Note: the PDK is modified. The flow below ran on IHP SG13G2 with a modified .lib file, in which the cells' delays, pin capacitances and power were randomly rescaled. The results are therefore not those of the original IHP SG13G2. The other PDK files (.lef, .gds, wire RC) are unchanged.

`src/rtl/alu_op_issue.sv`:
```
// alu_op_issue: decodes an ALU opcode into an 8-bit ALU control word and
// issues it with its operands through a valid/ready register stage.
// Bit 0 is the MSB of every vector here (operands and out_ac alike).
// Build option: define ALU_OP_ISSUE_SKID_EN for a two-entry skid buffer
// with a registered in_ready; default is a single output register.

`ifndef WORD_LENGTH
`define WORD_LENGTH 16
`endif

module alu_op_issue #(
    parameter int unsigned WIDTH = `WORD_LENGTH
) (
    input  logic             clk,
    input  logic             rst,
    input  logic             in_valid,
    output logic             in_ready,
    input  logic [3:0]       in_op,
    input  logic [1:0]       in_sa,
    input  logic             in_cin,
    input  logic [0:WIDTH-1] in_a,
    input  logic [0:WIDTH-1] in_b,
    output logic             out_valid,
    input  logic             out_ready,
    output logic [0:WIDTH-1] out_a,
    output logic [0:WIDTH-1] out_b,
    output logic [0:7]       out_ac,
    output logic             out_err
);

    // Stored entry layout: {err, ac[0:7], a, b}
    localparam int unsigned ACW = 8;
    localparam int unsigned EW  = 2 * WIDTH + ACW + 1;

    logic [0:7]    dec_ac;
    logic          dec_err;
    logic [EW-1:0] dec_entry;
    logic [EW-1:0] out_q;
    logic          accept;
    logic          drain;

    // Opcode decode: ac = {cin, invert B, invert result, shift[2], alu op[3]}
    always_comb begin
        dec_ac  = 8'b0000_0000;
        dec_err = 1'b0;
        case (in_op)
            4'd0:    dec_ac = 8'b0000_0000;
            4'd1:    dec_ac = 8'b0010_0000;
            4'd2:    dec_ac = {3'b000, in_sa, 3'b001};
            4'd3:    dec_ac = 8'b0000_0010;
            4'd4:    dec_ac = {3'b000, in_sa, 3'b011};
            4'd5:    dec_ac = {in_cin, 2'b00, in_sa, 3'b011};
            4'd6:    dec_ac = {3'b110, in_sa, 3'b011};
            4'd7:    dec_ac = {in_cin, 2'b10, in_sa, 3'b011};
            4'd8:    dec_ac = 8'b0000_0101;
            4'd9:    dec_ac = 8'b0100_0101;
            4'd10:   dec_ac = 8'b0000_0110;
            4'd11:   dec_ac = 8'b0000_0111;
            4'd12:   dec_ac = 8'b0010_0101;
            4'd13:   dec_ac = 8'b0010_0110;
            4'd14:   dec_ac = 8'b0010_0111;
            default: begin
                dec_ac  = 8'b0000_0000;
                dec_err = 1'b1;
            end
        endcase
    end

    assign dec_entry = {dec_err, dec_ac, in_a, in_b};

    assign out_err = out_q[EW-1];
    assign out_ac  = out_q[EW-2 -: ACW];
    assign out_a   = out_q[2*WIDTH-1 -: WIDTH];
    assign out_b   = out_q[WIDTH-1:0];

    assign accept = in_valid & in_ready;
    assign drain  = out_valid & out_ready;

`ifdef ALU_OP_ISSUE_SKID_EN

    logic [EW-1:0] skid_q;
    logic          skid_v;
    logic          rdy_q;

    assign in_ready = rdy_q;

    // Output register backed by one skid entry; in_ready tracks skid-empty
    always_ff @(posedge clk) begin
        if (rst) begin
            out_valid <= 1'b0;
            out_q     <= '0;
            skid_v    <= 1'b0;
            skid_q    <= '0;
            rdy_q     <= 1'b0;
        end else if (skid_v) begin
            if (drain) begin
                out_q  <= skid_q;
                skid_v <= 1'b0;
                rdy_q  <= 1'b1;
            end
        end else if (accept) begin
            if (!out_valid || drain) begin
                out_q     <= dec_entry;
                out_valid <= 1'b1;
                rdy_q     <= 1'b1;
            end else begin
                skid_q <= dec_entry;
                skid_v <= 1'b1;
                rdy_q  <= 1'b0;
            end
        end else begin
            if (drain) begin
                out_valid <= 1'b0;
            end
            rdy_q <= 1'b1;
        end
    end

`else

    logic live_q;

    // live_q keeps in_ready low for the cycle following a reset edge
    assign in_ready = live_q & (~out_valid | out_ready);

    // Single output register, reloaded on accept, emptied on drain
    always_ff @(posedge clk) begin
        if (rst) begin
            live_q    <= 1'b0;
            out_valid <= 1'b0;
            out_q     <= '0;
        end else begin
            live_q <= 1'b1;
            if (accept) begin
                out_q     <= dec_entry;
                out_valid <= 1'b1;
            end else if (out_ready) begin
                out_valid <= 1'b0;
            end
        end
    end

`endif

endmodule

```
`config.mk`:
```
export PLATFORM = ihp-sg13g2
export DESIGN_NAME = alu_op_issue
export DESIGN_NICKNAME = d
export VERILOG_FILES = /design/src/rtl/alu_op_issue.sv
export SDC_FILE = /design/constraint.sdc
export NUM_CORES = 1
export LEC_CHECK = 0
export ABC_CLOCK_PERIOD_IN_PS = 1900
export BUFFER_PORTS_ARGS = -buffer_cell sg13g2_buf_4
export CAP_MARGIN = 20
export CORE_UTILIZATION = 35
export CTS_BUF_LIST = sg13g2_buf_8
export CTS_CLUSTER_DIAMETER = 200
export DETAILED_ROUTE_END_ITERATION = 8
export LIB_FILES = /design/modified/sg13g2_stdcell_typ_1p20V_25C.lib
export SYNTH_ARGS = -nofsm -noshare
export SYNTH_HDL_FRONTEND = slang
export SYNTH_SLANG_ARGS = --single-unit
```
`constraint.sdc`:
```
create_clock -name clk -period 1.9 [get_ports clk]
set_input_delay 0.57 -clock clk [delete_from_list [all_inputs] [get_ports clk]]
set_output_delay 0.57 -clock clk [all_outputs]
set_load 0.02 [all_outputs]
```
`ihp-sg13g2_excerpts/config.mk`:
```
# From ihp-sg13g2/config.mk (excerpt)
# A value set with ?= is a default, which the design's own settings replace.
export DONT_USE_CELLS += \
sg13g2_lgcp_1 \
sg13g2_sighold \
sg13g2_slgcp_1 \
sg13g2_dfrbp_2
export CORE_MARGIN ?= 17.5
export PLACE_DENSITY ?= 0.65
export MIN_ROUTING_LAYER    ?= Metal2
export MAX_ROUTING_LAYER    ?= Metal5
```
`ihp-sg13g2_excerpts/tech.lef`:
```
# From ihp-sg13g2/lef/sg13g2_tech.lef (excerpt)
LAYER Metal1
  TYPE ROUTING ;
  DIRECTION HORIZONTAL ;
  PITCH 0.42 ;
  WIDTH 0.16 ;
END Metal1
LAYER Metal2
  TYPE ROUTING ;
  DIRECTION VERTICAL ;
  PITCH 0.48 ;
  WIDTH 0.20 ;
END Metal2
LAYER Metal3
  TYPE ROUTING ;
  DIRECTION HORIZONTAL ;
  PITCH 0.42 ;
  WIDTH 0.20 ;
END Metal3
LAYER Metal4
  TYPE ROUTING ;
  DIRECTION VERTICAL ;
  PITCH 0.48 ;
  WIDTH 0.20 ;
END Metal4
LAYER Metal5
  TYPE ROUTING ;
  DIRECTION HORIZONTAL ;
  PITCH 0.42 ;
  WIDTH 0.20 ;
END Metal5
# From ihp-sg13g2/lef/sg13g2_stdcell.lef (excerpt)
SITE CoreSite
  CLASS CORE ;
  SIZE 0.48 BY 3.78 ;
END CoreSite
```
`ihp-sg13g2_excerpts/setRC.tcl`:
```
# From ihp-sg13g2/setRC.tcl (excerpt)
# kohm/um and pF/um, for estimates until the routed wires are extracted.
set_layer_rc -layer Metal2 -resistance 2.53519E-03 -capacitance 1.69121E-04
set_layer_rc -layer Metal3 -resistance 1.54329E-03 -capacitance 1.82832E-04
set_layer_rc -layer Metal4 -resistance 6.31424E-04 -capacitance 1.66454E-04
set_layer_rc -layer Metal5 -resistance 6.84051E-04 -capacitance 8.57431E-05
set_wire_rc -signal -resistance 2.07259E-03 -capacitance 1.73072E-04
set_wire_rc -clock -resistance 2.48603E-03 -capacitance 1.44812E-04
```
`ihp-sg13g2_excerpts/modified/cells.lib`:
```
/* modified .lib (not the original values) */
/* Excerpt of the modified library that the flow read. Cells: for some kinds of gate, the type with
   the most instances after synthesis of the first run. Some cells of the worst setup path after
   synthesis of the first run are included. Delay tables are given for some arcs of that path, cut
   to the rows and columns near its slews and loads. Further tables are examples, with their first
   few index points only. Other cells, attributes and tables are omitted. */
/* /design/modified/sg13g2_stdcell_typ_1p20V_25C.lib (modified) */
library (sg13g2_stdcell_typ_1p20V_25C) {
  delay_model : table_lookup;
  capacitive_load_unit (1,pf);
  leakage_power_unit : "1pW";
  time_unit : "1ns";
  voltage_unit : "1V";
  nom_voltage : 1.2;
  power_lut_template (POWER_7x7ds1) {
    variable_1 : input_transition_time;
    variable_2 : total_output_net_capacitance;
  }
  lu_table_template (TIMING_DELAY_7x7ds1) {
    variable_1 : input_net_transition;
    variable_2 : total_output_net_capacitance;
  }
  power_lut_template (passive_POWER_7x1ds1) {
    variable_1 : input_transition_time;
  }
  cell (sg13g2_a21oi_1) {
    area : 9.072;
    cell_leakage_power : 259.863;
    pin (Y) {
      direction : "output";
      function : "!((A1*A2)+B1)";
      timing () {
        related_pin : "A1";
        timing_sense : negative_unate;
        timing_type : combinational;
        cell_rise (TIMING_DELAY_7x7ds1) {
          index_1 ("0.0966, 0.174");
          index_2 ("0.001, 0.0234, 0.039");
          values ( \
            "0.122048, 0.354752, 0.50672", \
            "0.145717, 0.400599, 0.554501" \
          );
        }
      }
      internal_power () {
        related_pin : "B1";
        rise_power (POWER_7x7ds1) {
          index_1 ("0.0186, 0.0966, 0.174");
          index_2 ("0.001, 0.0234");
          values ( \
            "0.00209454, 0.00251245", \
            "0.00203902, 0.00228001", \
            "0.00218285, 0.00220851" \
          );
        }
      }
    }
    pin (A1) {
      direction : "input";
      capacitance : 0.00403865;
    }
    pin (A2) {
      direction : "input";
      capacitance : 0.00408632;
    }
    pin (B1) {
      direction : "input";
      capacitance : 0.00385691;
    }
  }
  cell (sg13g2_and3_1) {
    area : 12.7008;
    cell_leakage_power : 288.924;
    pin (X) {
      direction : "output";
      function : "(A*B*C)";
      timing () {
        related_pin : "C";
        timing_sense : positive_unate;
        timing_type : combinational;
        cell_rise (TIMING_DELAY_7x7ds1) {
          index_1 ("0.0186, 0.0966");
          index_2 ("0.001, 0.0234");
          values ( \
            "0.177102, 0.306717", \
            "0.22704, 0.357779" \
          );
        }
      }
    }
    pin (A) {
      direction : "input";
      capacitance : 0.00357537;
    }
    pin (B) {
      direction : "input";
      capacitance : 0.00354532;
    }
    pin (C) {
      direction : "input";
      capacitance : 0.0035567;
    }
  }
  cell (sg13g2_buf_16) {
    area : 45.36;
    pin (X) {
      direction : "output";
      function : "A";
      timing () {
        related_pin : "A";
        timing_sense : positive_unate;
        timing_type : combinational;
        cell_rise (TIMING_DELAY_7x7ds1) {
          index_1 ("0.0186, 0.0966");
          index_2 ("0.001, 0.3744, 0.624");
          values ( \
            "0.0811559, 0.188416, 0.252304", \
            "0.135735, 0.244725, 0.308479" \
          );
        }
      }
    }
    pin (A) {
      direction : "input";
      capacitance : 0.0167089;
    }
  }
  cell (sg13g2_buf_8) {
    area : 23.5872;
    cell_leakage_power : 990.547;
    pin (X) {
      direction : "output";
      function : "A";
    }
    pin (A) {
      direction : "input";
      capacitance : 0.00839446;
    }
  }
  cell (sg13g2_dfrbpq_1) {
    area : 48.9888;
    cell_leakage_power : 1051.66;
    pin (Q) {
      direction : "output";
      function : "IQ";
      timing () {
        related_pin : "CLK";
        timing_sense : non_unate;
        timing_type : rising_edge;
        cell_rise (TIMING_DELAY_7x7ds1) {
          index_1 ("0.0186, 0.0966, 0.174");
          index_2 ("0.001, 0.0234");
          values ( \
            "0.161001, 0.228203", \
            "0.199699, 0.267493", \
            "0.226139, 0.293807" \
          );
        }
      }
    }
    pin (CLK) {
      direction : "input";
      capacitance : 0.00282507;
      internal_power () {
        rise_power (passive_POWER_7x1ds1) {
          index_1 ("0.0186, 0.0966, 0.174");
          values ( \
            "0.0121515, 0.0117266, 0.0117556" \
          );
        }
      }
    }
    pin (D) {
      direction : "input";
      capacitance : 0.00144801;
    }
    pin (RESET_B) {
      direction : "input";
      capacitance : 0.00518839;
    }
    ff (IQ,IQN) {
      clear : "RESET_B'";
      clocked_on : "CLK";
      next_state : "D";
    }
  }
  cell (sg13g2_inv_1) {
    area : 5.4432;
    cell_leakage_power : 110.256;
    pin (Y) {
      direction : "output";
      function : "!(A)";
      timing () {
        related_pin : "A";
        timing_sense : negative_unate;
        timing_type : combinational;
        cell_rise (TIMING_DELAY_7x7ds1) {
          index_1 ("0.0186, 0.0966");
          index_2 ("0.001, 0.0234, 0.039");
          values ( \
            "0.0230325, 0.0950845, 0.143513", \
            "0.0446134, 0.142664, 0.193023" \
          );
        }
      }
    }
    pin (A) {
      direction : "input";
      capacitance : 0.00381371;
    }
  }
  cell (sg13g2_nand2_1) {
    area : 7.2576;
    cell_leakage_power : 135.68;
    pin (Y) {
      direction : "output";
      function : "!(A*B)";
      internal_power () {
        related_pin : "B";
        rise_power (POWER_7x7ds1) {
          index_1 ("0.0186, 0.0966");
          index_2 ("0.001, 0.0234, 0.039");
          values ( \
            "0.0017647, 0.00189817, 0.00187584", \
            "0.00162669, 0.00177502, 0.00177972" \
          );
        }
      }
    }
    pin (A) {
      direction : "input";
      capacitance : 0.00303023;
    }
    pin (B) {
      direction : "input";
      capacitance : 0.00312703;
    }
  }
  cell (sg13g2_nand2b_2) {
    area : 14.5152;
    pin (Y) {
      direction : "output";
      function : "!(!A_N*B)";
      timing () {
        related_pin : "A_N";
        timing_sense : positive_unate;
        timing_type : combinational;
        cell_rise (TIMING_DELAY_7x7ds1) {
          index_1 ("0.0186, 0.0966");
          index_2 ("0.001, 0.0468");
          values ( \
            "0.0977766, 0.196171", \
            "0.154532, 0.253832" \
          );
        }
      }
    }
    pin (A_N) {
      direction : "input";
      capacitance : 0.00230966;
    }
    pin (B) {
      direction : "input";
      capacitance : 0.00589644;
    }
  }
  cell (sg13g2_nor3_1) {
    area : 9.072;
    cell_leakage_power : 191.119;
    pin (Y) {
      direction : "output";
      function : "!(A+B+C)";
      timing () {
        related_pin : "A";
        timing_sense : negative_unate;
        timing_type : combinational;
        cell_rise (TIMING_DELAY_7x7ds1) {
          index_1 ("0.0186, 0.0966, 0.174");
          index_2 ("0.001, 0.0234, 0.039");
          values ( \
            "0.0859786, 0.308674, 0.461599", \
            "0.114621, 0.339342, 0.492746", \
            "0.132016, 0.363645, 0.517289" \
          );
        }
      }
    }
    pin (A) {
      direction : "input";
      capacitance : 0.00328197;
    }
    pin (B) {
      direction : "input";
      capacitance : 0.00329426;
    }
    pin (C) {
      direction : "input";
      capacitance : 0.00315965;
    }
  }
  cell (sg13g2_o21ai_1) {
    area : 9.072;
    cell_leakage_power : 281.141;
    pin (Y) {
      direction : "output";
      function : "!((A1+A2)*B1)";
      timing () {
        related_pin : "A1";
        timing_sense : negative_unate;
        timing_type : combinational;
        cell_rise (TIMING_DELAY_7x7ds1) {
          index_1 ("0.0186, 0.0966, 0.174");
          index_2 ("0.001, 0.0234");
          values ( \
            "0.122988, 0.411474", \
            "0.175441, 0.471099", \
            "0.209547, 0.522128" \
          );
        }
      }
    }
    pin (A1) {
      direction : "input";
      capacitance : 0.003911;
    }
    pin (A2) {
      direction : "input";
      capacitance : 0.0038751;
    }
    pin (B1) {
      direction : "input";
      capacitance : 0.00372317;
    }
  }
  cell (sg13g2_or2_1) {
    area : 9.072;
    cell_leakage_power : 232.088;
    pin (X) {
      direction : "output";
      function : "(A+B)";
      timing () {
        related_pin : "A";
        timing_sense : positive_unate;
        timing_type : combinational;
        cell_rise (TIMING_DELAY_7x7ds1) {
          index_1 ("0.0186, 0.0966");
          index_2 ("0.001, 0.0234");
          values ( \
            "0.0569304, 0.123564", \
            "0.0944657, 0.161628" \
          );
        }
      }
    }
    pin (A) {
      direction : "input";
      capacitance : 0.00278969;
    }
    pin (B) {
      direction : "input";
      capacitance : 0.00259575;
    }
  }
  cell (sg13g2_tiehi) {
    area : 7.2576;
    cell_leakage_power : 73.7439;
    pin (L_HI) {
      direction : "output";
      function : "1";
    }
  }
  cell (sg13g2_xnor2_1) {
    area : 14.5152;
    cell_leakage_power : 412.906;
    pin (Y) {
      direction : "output";
      function : "!(A^B)";
      timing () {
        related_pin : "A";
        timing_sense : non_unate;
        timing_type : combinational;
        cell_rise (TIMING_DELAY_7x7ds1) {
          index_1 ("0.0186, 0.0966");
          index_2 ("0.001, 0.0234, 0.039");
          values ( \
            "0.0652753, 0.223698, 0.331616", \
            "0.0983254, 0.2623, 0.370655" \
          );
        }
      }
    }
    pin (A) {
      direction : "input";
      capacitance : 0.00545314;
    }
    pin (B) {
      direction : "input";
      capacitance : 0.00493566;
    }
  }
}
```
The following results are with the modified .lib, not the original.
Use of the excerpt's cells after synthesis of the first run
cells by type
  library cell      count  area of all instances (um^2)
  nand2_1           74     537.1
  dfrbpq_1          43     2106.5
  a21oi_1           42     381.0
  buf_8             9      212.3
  nor3_1            5      45.4
  inv_1             4      21.8
  and3_1            2      25.4
  or2_1             2      18.1
  buf_16            1      45.4
  nand2b_2          1      14.5
  xnor2_1           1      14.5
  o21ai_1           1      9.1
  tiehi             1      7.3
  other types (13)  27     261.3
  total             213    3699.6

Cell delays on the worst setup path before layout of the first run
Ideal clock, no wire load.

launch
  kind = input to register
  input arrival = 0.5700 ns

arcs
  library cell  arc       edge in and out  input transition (ns)  fanout  output load (pF)  arc delay (ns)
  nand2b_2      A_N to Y  rise to rise     0.0000                 4       0.0145            0.1133
  and3_1        C to X    rise to rise     0.0744                 1       0.0085            0.2567
  buf_8         A to X    rise to rise     0.0922                 4       0.0426            0.1567
  buf_16        A to X    rise to rise     0.0543                 10      0.0324            0.1152
  nand4_1       C to Y    rise to fall     0.0343                 1       0.0041            0.1568
  a21oi_1       A1 to Y   fall to rise     0.1282                 1       0.0014            0.1364

at the end point
  arrival = 1.5052 ns
  required time = 1.7627 ns
  path slack = 0.2575 ns

The following results are with the modified .lib, not the original.
==> results of run 1 <==
-- cells in the mapped netlist, types with 3 or more instances --
master	n
inv_1	4
dfrbpq_1	43
buf_2	5
buf_1	3
nor3_1	5
a21oi_1	42
nand2_1	74
nand3_1	5
buf_8	9
-- report_power, final --
group	internal, uW	total, uW	switching (uW)
clock network	267	503	236
logic	91.0	201	110
registers	1390	1410	13.8
total	1750	2110	360
-- sequential cells by signal, summed over array words and instances, names as in the netlist --
| register | cells |
|---|---|
| live_q | 1 |
| out_q | 41 |
| out_valid | 1 |
-- worst max-delay path, stage by stage --
cell and delay, ns:
buf_4 0.09, nand2b_2 0.14, and2_1 0.18, buf_4 0.16
-- final timing paths --
check	from	to	cells past startpoint
worst max-delay path	out_ready	in_ready	4
worst max register to register	out_valid	out_q[23]	6
worst min register to register	out_q[38]	out_q[38]	2
worst min-delay path	out_q[38]	out_q[38]	2
-- routing by layer --
metal / part of all wire, % / GRT usage [%] / wire (um)
Metal5: 0 / 0 / 0
Metal4: 0.71 / 0 / 56
Metal3: 41 / 8.71 / 3220
Metal2: 58 / 15.6 / 4570
-- stage by stage --
step                      power, uW  hold WS, ns
after floorplan                1540        0.379
after global placement         1630        0.333
after detailed placement       1630        0.344
after CTS                      2130        0.356
after global routing           2190        0.379
final                          2110        0.350
-- cells by family after synthesis --
logic type | count (synthesis) | synth area share [%]
other cells | 1 | 0.196
simple gates | 100 | 21.4
xor+xnor | 1 | 0.392
flops | 43 | 56.9
buf+inv | 23 | 9.76
compound gates | 45 | 11.3
-- final cells by class --
type                    count  area, um2  share of cell area, %
inverters                   4       21.8                  0.402
clock inverters             5       27.2                  0.502
flip-flops and latches     43       2110                   38.9
tie cells                  43        312                   5.76
repair buffers            112       1510                   27.9
clock buffers               9        212                   3.92
multi-input cells         146       1220                   22.6
==> metrics.cfg, run 1 <==
[outcome]
status = finished, final reports clean

[detailed_routing]
vias = 1767
dr.first_iter.drc_count = 91
drt-total-wl_um = 7850
drtAntennaViolNets = 0
wl_per_cell_um = 21.7
drc = 0
viasPerCell = 4.88
drtPass1Iterations = 4

[clock_network]
clk_pin_slew_ns = 0.04
holdBufCountCts = 0
numClockSinks = 43
cts_setup_buffers = 0
post_cts_resized = 0
clock_path_buffers = 2
cts_tree = built
clockRootBuffer = buf_8
numCtsBuffers = 9
htreeDepth = 3
clk_latency_ns = 0.26

[sta]
worst_pin_slew_ns = 0.287
tns_ns = 0
fin_crit_sh_pct = 90.2
rsz0062_at_grt = no
finalHoldViolCount = 0
relSlewSlack_pct = 88.6
finalWorstSetupSlack_ns = 0.185
min_period_ns = 1.71
finClkSkew_ns = 0.00211
max_clock_freq_mhz = 583
setup_viol = 0
fanout_violations = 0
finalMaxSlewViolations = 0

[floorplan]
die-area_um2 = 19000
top_level_ports = 86
chipWidth_um = 138
start_util_pct = 36.8
taps = 0
rows = 26
die_h_um = 138
fp.coreArea_um2 = 10000

[place]
gp_congestion = 0.507
port_buffers = 85
pre_cts_slack_ns = -0.0162
placed_cells = 348
dp_hpwl_um = 6600
dpl_cell_area_um2 = 5180

[cells_and_area]
final_layout_size_suffix_gt1_share_pct = 30.4
mostFrequentLayoutCell = buf_4
most-common-layout-cells = 90 x buf_4, 74 x nand2_1, 43 x dfrbpq_1, 43 x tiehi, 42 x a21oi_1
synthToLayoutAreaGrowth_pct = 46.4
nFillCells = 572
antenna_cells = 0
utilization_pct = 53.9
final_cell_count_no_fill = 362
fin_nets = 402
fin_area_um2 = 5420

[logic_synthesis]
ys.flop_type = dfrbpq_1
yosysUniqueCellTypes = 26
synth_area_leader_cell = dfrbpq_1
syn_area_um2 = 3700
synth.area.top_cells = dfrbpq_1 57%, nand2_1 15%, a21oi_1 10%
synth.yosys.warnings = 1
yosysSeqAreaShare_pct = 56.9
syn_avg_cell_area_um2 = 17.4
yosysTopAreaCellShare_pct = 56.9
ys_ff_latch = 43
syn_inst = 213

[global_routing]
grt.total_usage_pct = 5.86
antenna_found_initial = 0
grt_pass1_vias = 1860
grt_max_degree = 9
grt_pass1_wl_um = 12400
grt.overflow.total = 0

[pwr]
powerDensity_nw_per_um2 = 390
cellLeakagePower_uw = 0.448
ir_drop_mv = 11.9

[critical_path]
path_max_fanout = 4
end_kind = primary output
cp-start-kind = primary input
path_class = primary input to primary output
r2r_setup_slack_ns = 0.54
cp.arrival_ns = 1.14
crit_required_ns = 1.33

[run]
cap_violations = 0

[worst_hold_path]
hp-class = flop to flop

No activity file was read; power rests on OpenSTA's default activity.
==> run 2: changes to the inputs <==
--- a/config.mk
+++ b/config.mk
@@ -5,7 +5,7 @@
 export SDC_FILE = /design/constraint.sdc
 export NUM_CORES = 1
 export LEC_CHECK = 0
-export ABC_CLOCK_PERIOD_IN_PS = 1900
+export ABC_CLOCK_PERIOD_IN_PS = 1700
 export BUFFER_PORTS_ARGS = -buffer_cell sg13g2_buf_4
 export CAP_MARGIN = 20
 export CORE_UTILIZATION = 35
==> constraint.sdc (replaced) <==
create_clock -name clk -period 1.7 [get_ports clk]
set_input_delay 0.51 -clock clk [delete_from_list [all_inputs] [get_ports clk]]
set_output_delay 0.51 -clock clk [all_outputs]
set_load 0.02 [all_outputs]
The following results are with the modified .lib, not the original.
==> run 2 against run 1 <==
  * Power increased by 12%
  * Setup slack worse by 0.10 ns
  * Sequential cell count unchanged
  * Critical endpoint unchanged
  * Clock skew increased by 0.0015 ns
  * Clock power grew 12%
  * Global-route usage is 0.053 points lower
==> metrics.cfg, run 2 (synthesis results as in run 1) <==
[detailed_routing]
wl_per_cell_um = 21.4  ; -1.1%
drtAntennaViolNets = 0  ; unchanged
drc = 0  ; unchanged
vias = 1734  ; -1.9%
viasPerCell = 4.76  ; -2.4%
drtPass1Iterations = 4  ; unchanged
drt-total-wl_um = 7800  ; -0.54%
dr.first_iter.drc_count = 88  ; -3.3%

[floorplan]
fp.coreArea_um2 = 10000  ; unchanged
chipWidth_um = 138  ; unchanged
die-area_um2 = 19000  ; unchanged
rows = 26  ; unchanged
die_h_um = 138  ; unchanged
taps = 0  ; unchanged
top_level_ports = 86  ; unchanged
start_util_pct = 36.8  ; unchanged

[pwr]
ir_drop_mv = 16.4  ; +38%
power_frac_seq_pct = 66.2  ; -0.5 points
cellLeakagePower_uw = 0.441  ; -1.5%
power.share.clock_pct = 23.7  ; about the same
powerDensity_nw_per_um2 = 428  ; +9.6%
comb_power_share_pct = 10.1  ; +0.6 points
internal_power_uw = 1970  ; +12%
switching_share_pct = 17.0  ; +0.025 points
power.switching_uw = 405  ; +13%

[critical_path]
cp-startpoint = out_ready
end_kind = primary output
reg2reg_from = out_valid
crit_required_ns = 1.19  ; -0.14 ns
cp.arrival_ns = 1.11  ; -0.03 ns
worst_path_max_delay_cell = and2_1
path_cells = buf_4 -> nand2b_2 -> and2_1 -> buf_8
slowest_delay_ns = 0.20  ; +0.02 ns
cp-start-kind = primary input
path_class = primary input to primary output
path_max_fanout = 4  ; unchanged

[clock_network]
cts_tree = built
holdBufCountCts = 0  ; unchanged
clockRootBuffer = buf_8
cts_setup_buffers = 0  ; unchanged
numClockSinks = 43  ; unchanged
clock_path_buffers = 2  ; unchanged
numCtsBuffers = 9  ; unchanged
clk_latency_ns = 0.26  ; about the same
clk_pin_slew_ns = 0.04  ; about the same
htreeDepth = 3  ; unchanged

[sta]
fin_crit_sh_pct = 95.1
tns_ns = 0  ; unchanged
setup_viol = 0  ; unchanged
finalHoldViolCount = 0  ; unchanged
max_clock_freq_mhz = 619
rsz0062_at_grt = no
finClkSkew_ns = 0.00357  ; +0.00146 ns
relSlewSlack_pct = 87.0  ; -1.6 points
fanout_violations = 0  ; unchanged
min_period_ns = 1.62
finalMaxSlewViolations = 0  ; unchanged
worst_pin_slew_ns = 0.326  ; +0.0396 ns

[cells_and_area]
multiInputGateArea_um2 = 1220  ; unchanged
utilization_pct = 55.3  ; +1.4 points
final_layout_size_suffix_gt1_share_pct = 30.2  ; -0.17 points
fin_nets = 404  ; +0.50%
nFillCells = 567  ; -0.87%
largest_reg_flops = 41  ; unchanged
antenna_cells = 0  ; unchanged
top_register = out_q
mostFrequentLayoutCell = buf_4
regArea_um2 = 2110  ; unchanged
reg_top3 = out_q: 41 flops, live_q: 1 flops, out_valid: 1 flops
most-common-layout-cells = 88 x buf_4, 74 x nand2_1, 43 x dfrbpq_1, 43 x tiehi, 42 x a21oi_1
synthToLayoutAreaGrowth_pct = 50.3

[global_routing]
antenna_found_initial = 0  ; unchanged
use_metal3_pct = 8.44  ; -0.27 points
grt_util_metal4_pct = 0  ; unchanged
grt_pass1_wl_um = 12200  ; -1.9%
busiest_layer = Metal2
use_metal2_pct = 15.7  ; +0.12 points
grt_max_degree = 9  ; unchanged
grt_pass1_vias = 1846  ; -0.75%
grt.overflow.total = 0  ; unchanged
grt.total_usage_pct = 5.81  ; -0.053 points

[run]
cap_violations = 0  ; unchanged

[place]
port_buffers = 85  ; unchanged
dp_hpwl_um = 6560  ; -0.56%
gp_congestion = 0.508  ; +0.22%

[outcome]
status = finished, final reports clean

[worst_hold_path]
hp-class = flop to flop
min_from = out_q[37]

-- run 2: area by class of cell --
| cell class | instances | area share, % |
|---|---|---|
| flip-flops and latches | 43 | 37.9 |
| repair buffers | 114 | 29.8 |
| multi-input cells | 146 | 22.0 |
| tie cells | 43 | 5.61 |
| clock buffers | 9 | 3.82 |
| clock inverters | 5 | 0.490 |
| inverters | 4 | 0.392 |
-- run 2: timing repair --
action / CTS / global route
setup endpoints to repair: 0 / 1
resized for setup: 0 / 1
hold endpoints to repair: 0 / 0
-- run 2: worst paths after layout --
check / endpoint / slack (ns) / cells after the start
worst max-delay path: in_ready / 0.08 / 4
worst min-delay path: out_q[37] / 0.35 / 2
worst max register to register: out_q[6] / 0.37 / 6
worst min register to register: out_q[37] / 0.35 / 2
-- run 2: power by group through the flow --
stage	Combinational, uW	Sequential, uW	Clock, uW
3_3_place_gp	237	1590	0
3_5_place_dp	241	1590	0
4_1_cts	241	1570	584
2_1_floorplan	104	1620	0
5_1_grt	264	1580	619
6_report	239	1570	563
-- run 2: per-layer routing --
metal   part of all wire, %  vias up  routed length (um)
Metal4                 0.99        0                  77
Metal3                   41       19                3180
Metal1                    -      990                   -
Metal5                    0        -                   0
Metal2                   58      725                4540
-- run 2: metrics by stage --
step                      cell area, um2  hold WS (ns)  worst slack, ns  power [uW]  cells
after floorplan                     4000         0.379            0.118        1720    255
after global placement              5320         0.334           -0.102        1830    351
after detailed placement            5320         0.342           -0.101        1840    351
after CTS                           5560         0.355           0.0104        2400    365
after global routing                5560         0.387           0.0362        2460    364
final                               5560         0.349           0.0841        2380    364
-- run 2: worst max-delay path, delay by kind of cell --
kind / cells / cell delay (ns)
AND/OR/NAND/NOR: 2 / 0.38
buffers and inverters: 2 / 0.22
==> run 3: changes to the inputs <==
--- a/config.mk
+++ b/config.mk
@@ -9,7 +9,6 @@
 export BUFFER_PORTS_ARGS = -buffer_cell sg13g2_buf_4
 export CAP_MARGIN = 20
 export CORE_UTILIZATION = 35
-export CTS_BUF_LIST = sg13g2_buf_8
 export CTS_CLUSTER_DIAMETER = 200
 export DETAILED_ROUTE_END_ITERATION = 8
 export LIB_FILES = /design/modified/sg13g2_stdcell_typ_1p20V_25C.lib
The following results are with the modified .lib, not the original.
==> run 3 against run 2 <==
  * Largest power group unchanged
  * Fmax increased by 0.11%
  * Power shrank 6.5%
  * Sequential cell count unchanged
  * Die area unchanged
  * First-iteration DRC count fell by 6.8%
==> metrics.cfg, run 3 (synthesis results as in run 1) <==
[outcome]
status = finished, final reports clean

[clock_network]
holdBufCountCts = 0  ; unchanged
numCtsBuffers = 9  ; unchanged
numClockSinks = 43  ; unchanged
clk_pin_slew_ns = 0.07  ; +0.03 ns
cts_tree = built
clockRootBuffer = buf_4
clk_latency_ns = 0.35  ; +0.09 ns
post_cts_resized = 0  ; unchanged
clock_path_buffers = 2  ; unchanged
htreeDepth = 3  ; unchanged
cts_setup_buffers = 0  ; unchanged

[cells_and_area]
largest_reg_flops = 41  ; unchanged
reg_top3 = out_q: 41 flops, live_q: 1 flops, out_valid: 1 flops
fin_nets = 404  ; unchanged
synthToLayoutAreaGrowth_pct = 48.6
final_layout_size_suffix_gt1_share_pct = 31.6  ; +1.4 points
most-common-layout-cells = 97 x buf_4, 74 x nand2_1, 43 x dfrbpq_1, 43 x tiehi, 42 x a21oi_1
top_register = out_q
mostFrequentLayoutCell = buf_4
antenna_cells = 0  ; unchanged

[critical_path]
timing.rr.end = out_q[6]
r2r_setup_slack_ns = 0.36  ; about the same
cp-start-kind = primary input
reg2reg_from = out_valid
worst_path_max_delay_cell = and2_1
crit_family = simple AND/OR/NAND/NOR gates
crit_required_ns = 1.19  ; about the same
path_cells = buf_4 -> nand2b_2 -> and2_1 -> buf_8
end_kind = primary output
path_max_fanout = 4  ; unchanged
critPathBufInv = 2  ; unchanged
rr_worst_depth = 6  ; unchanged
cp-startpoint = out_ready
path_class = primary input to primary output
slowest_delay_ns = 0.20  ; about the same
cp.arrival_ns = 1.10  ; about the same

[worst_hold_path]
min_to = out_q[37]
min_from = out_q[37]
hp-class = flop to flop
hold_depth = 2  ; unchanged

[detailed_routing]
wl_metal4_um = 60  ; -22%
drtPass1Iterations = 4  ; unchanged
drt-total-wl_um = 7870  ; +0.90%
metal3_wirelength_um = 3200  ; +0.47%
drtAntennaViolNets = 0  ; unchanged
wl_metal2_um = 4620  ; +1.6%
viasPerCell = 4.79  ; +0.46%
dr.first_iter.drc_count = 82  ; -6.8%
drc = 0  ; unchanged
wl_per_cell_um = 21.6  ; +0.90%
vias = 1742  ; +0.46%

[floorplan]
die_h_um = 138  ; unchanged
chipWidth_um = 138  ; unchanged
taps = 0  ; unchanged
die-area_um2 = 19000  ; unchanged
top_level_ports = 86  ; unchanged
start_util_pct = 36.8  ; unchanged
fp.coreArea_um2 = 10000  ; unchanged
rows = 26  ; unchanged

[pwr]
switching_share_pct = 16.7  ; -0.34 points
internal_power_uw = 1850  ; -6.1%
comb_power_share_pct = 10.8  ; +0.7 points
ir_drop_mv = 14.2  ; -14%
cellLeakagePower_uw = 0.445  ; +0.73%
powerDensity_nw_per_um2 = 404  ; -5.4%
power_frac_seq_pct = 70.5  ; +4.3 points
power.share.clock_pct = 18.7  ; -5.0 points
power.switching_uw = 371  ; -8.4%
total_power_uw = 2220  ; -6.5%

[sta]
finalHoldViolCount = 0  ; unchanged
worst_pin_slew_ns = 0.323  ; -0.00347 ns
finalMaxSlewViolations = 0  ; unchanged
relSlewSlack_pct = 87.1  ; +0.14 points
hold_ws_ns = 0.358  ; +0.00969 ns
min_period_ns = 1.61  ; -0.00170 ns
finClkSkew_ns = 0.00610  ; +0.00253 ns
setup_viol = 0  ; unchanged
rsz0062_at_grt = no
max_clock_freq_mhz = 619  ; +0.11%
fanout_violations = 0  ; unchanged
finalWorstSetupSlack_ns = 0.0858  ; +0.00170 ns
fin_crit_sh_pct = 95.0  ; -0.10 points

[global_routing]
antenna_found_initial = 0  ; unchanged
grt_pass1_wl_um = 12300  ; +0.77%
grt.overflow.total = 0  ; unchanged
grt_pass1_vias = 1852  ; +0.33%
grt_max_degree = 9  ; unchanged
grt.total_usage_pct = 5.87  ; +0.058 points

[place]
dp_hpwl_um = 6560  ; unchanged
pre_cts_slack_ns = -0.101  ; unchanged
gp_congestion = 0.508  ; unchanged
port_buffers = 85  ; unchanged

[run]
cap_violations = 0  ; unchanged

## run 3: cell types whose count changed in the layout (fill, tap and decap cells not counted)
cell / before / now
buf_8: 18 / 9
buf_2: 2 / 7
inv_1: 9 / 4
buf_4: 88 / 97
## run 3: power groups by stage
stage / clock network (uW) / logic, uW / registers, uW
finish: 416 / 240 / 1570
floorplan: 0 / 104 / 1620
detailed placement: 0 / 241 / 1590
global route: 472 / 264 / 1570
global placement: 0 / 237 / 1590
CTS: 434 / 241 / 1570
## run 3: area by class of cell
type,instances,area (um2)
inverter,4,21.8
fill,568,4550
sequential,43,2110
clock buffer,14,176
timing repair buffer,114,1650
multi-input combinational,146,1220
tie,43,312
## run 3: per-layer routing
metal	part of all wire [%]	GRT usage, %
Metal2	59	16.1
Metal3	41	8.37
Metal4	0.76	0
Metal5	0	0
## run 3: worst max path at each step
stage	endpoint	slack [ns]	cells after the start
CTS	in_ready	0.01	5
global placement	out_q[29]	-0.10	7
detailed placement	out_q[1]	-0.10	7
global route	in_ready	0.04	4
finish	in_ready	0.09	4
floorplan	out_q[39]	0.12	6
## run 3: through the flow
step | std cells | util, % | instance area [um2] | TNS (ns)
after floorplan | 255 | - | 4000 | 0
after global placement | 351 | 52.9 | 5320 | -2.47
after detailed placement | 351 | 52.9 | 5320 | -2.67
after CTS | 365 | 54.7 | 5490 | 0
after global routing | 364 | 54.7 | 5500 | 0
final | 364 | 54.7 | 5500 | 0
## run 3: worst register-to-register path, delay by kind of cell (launching register included)
family	cells	stage delay, ns
buffers and inverters	2	0.32
and+or+nand+nor	3	0.51
DFF	1	0.21
AOI/OAI and AO/OA	1	0.14
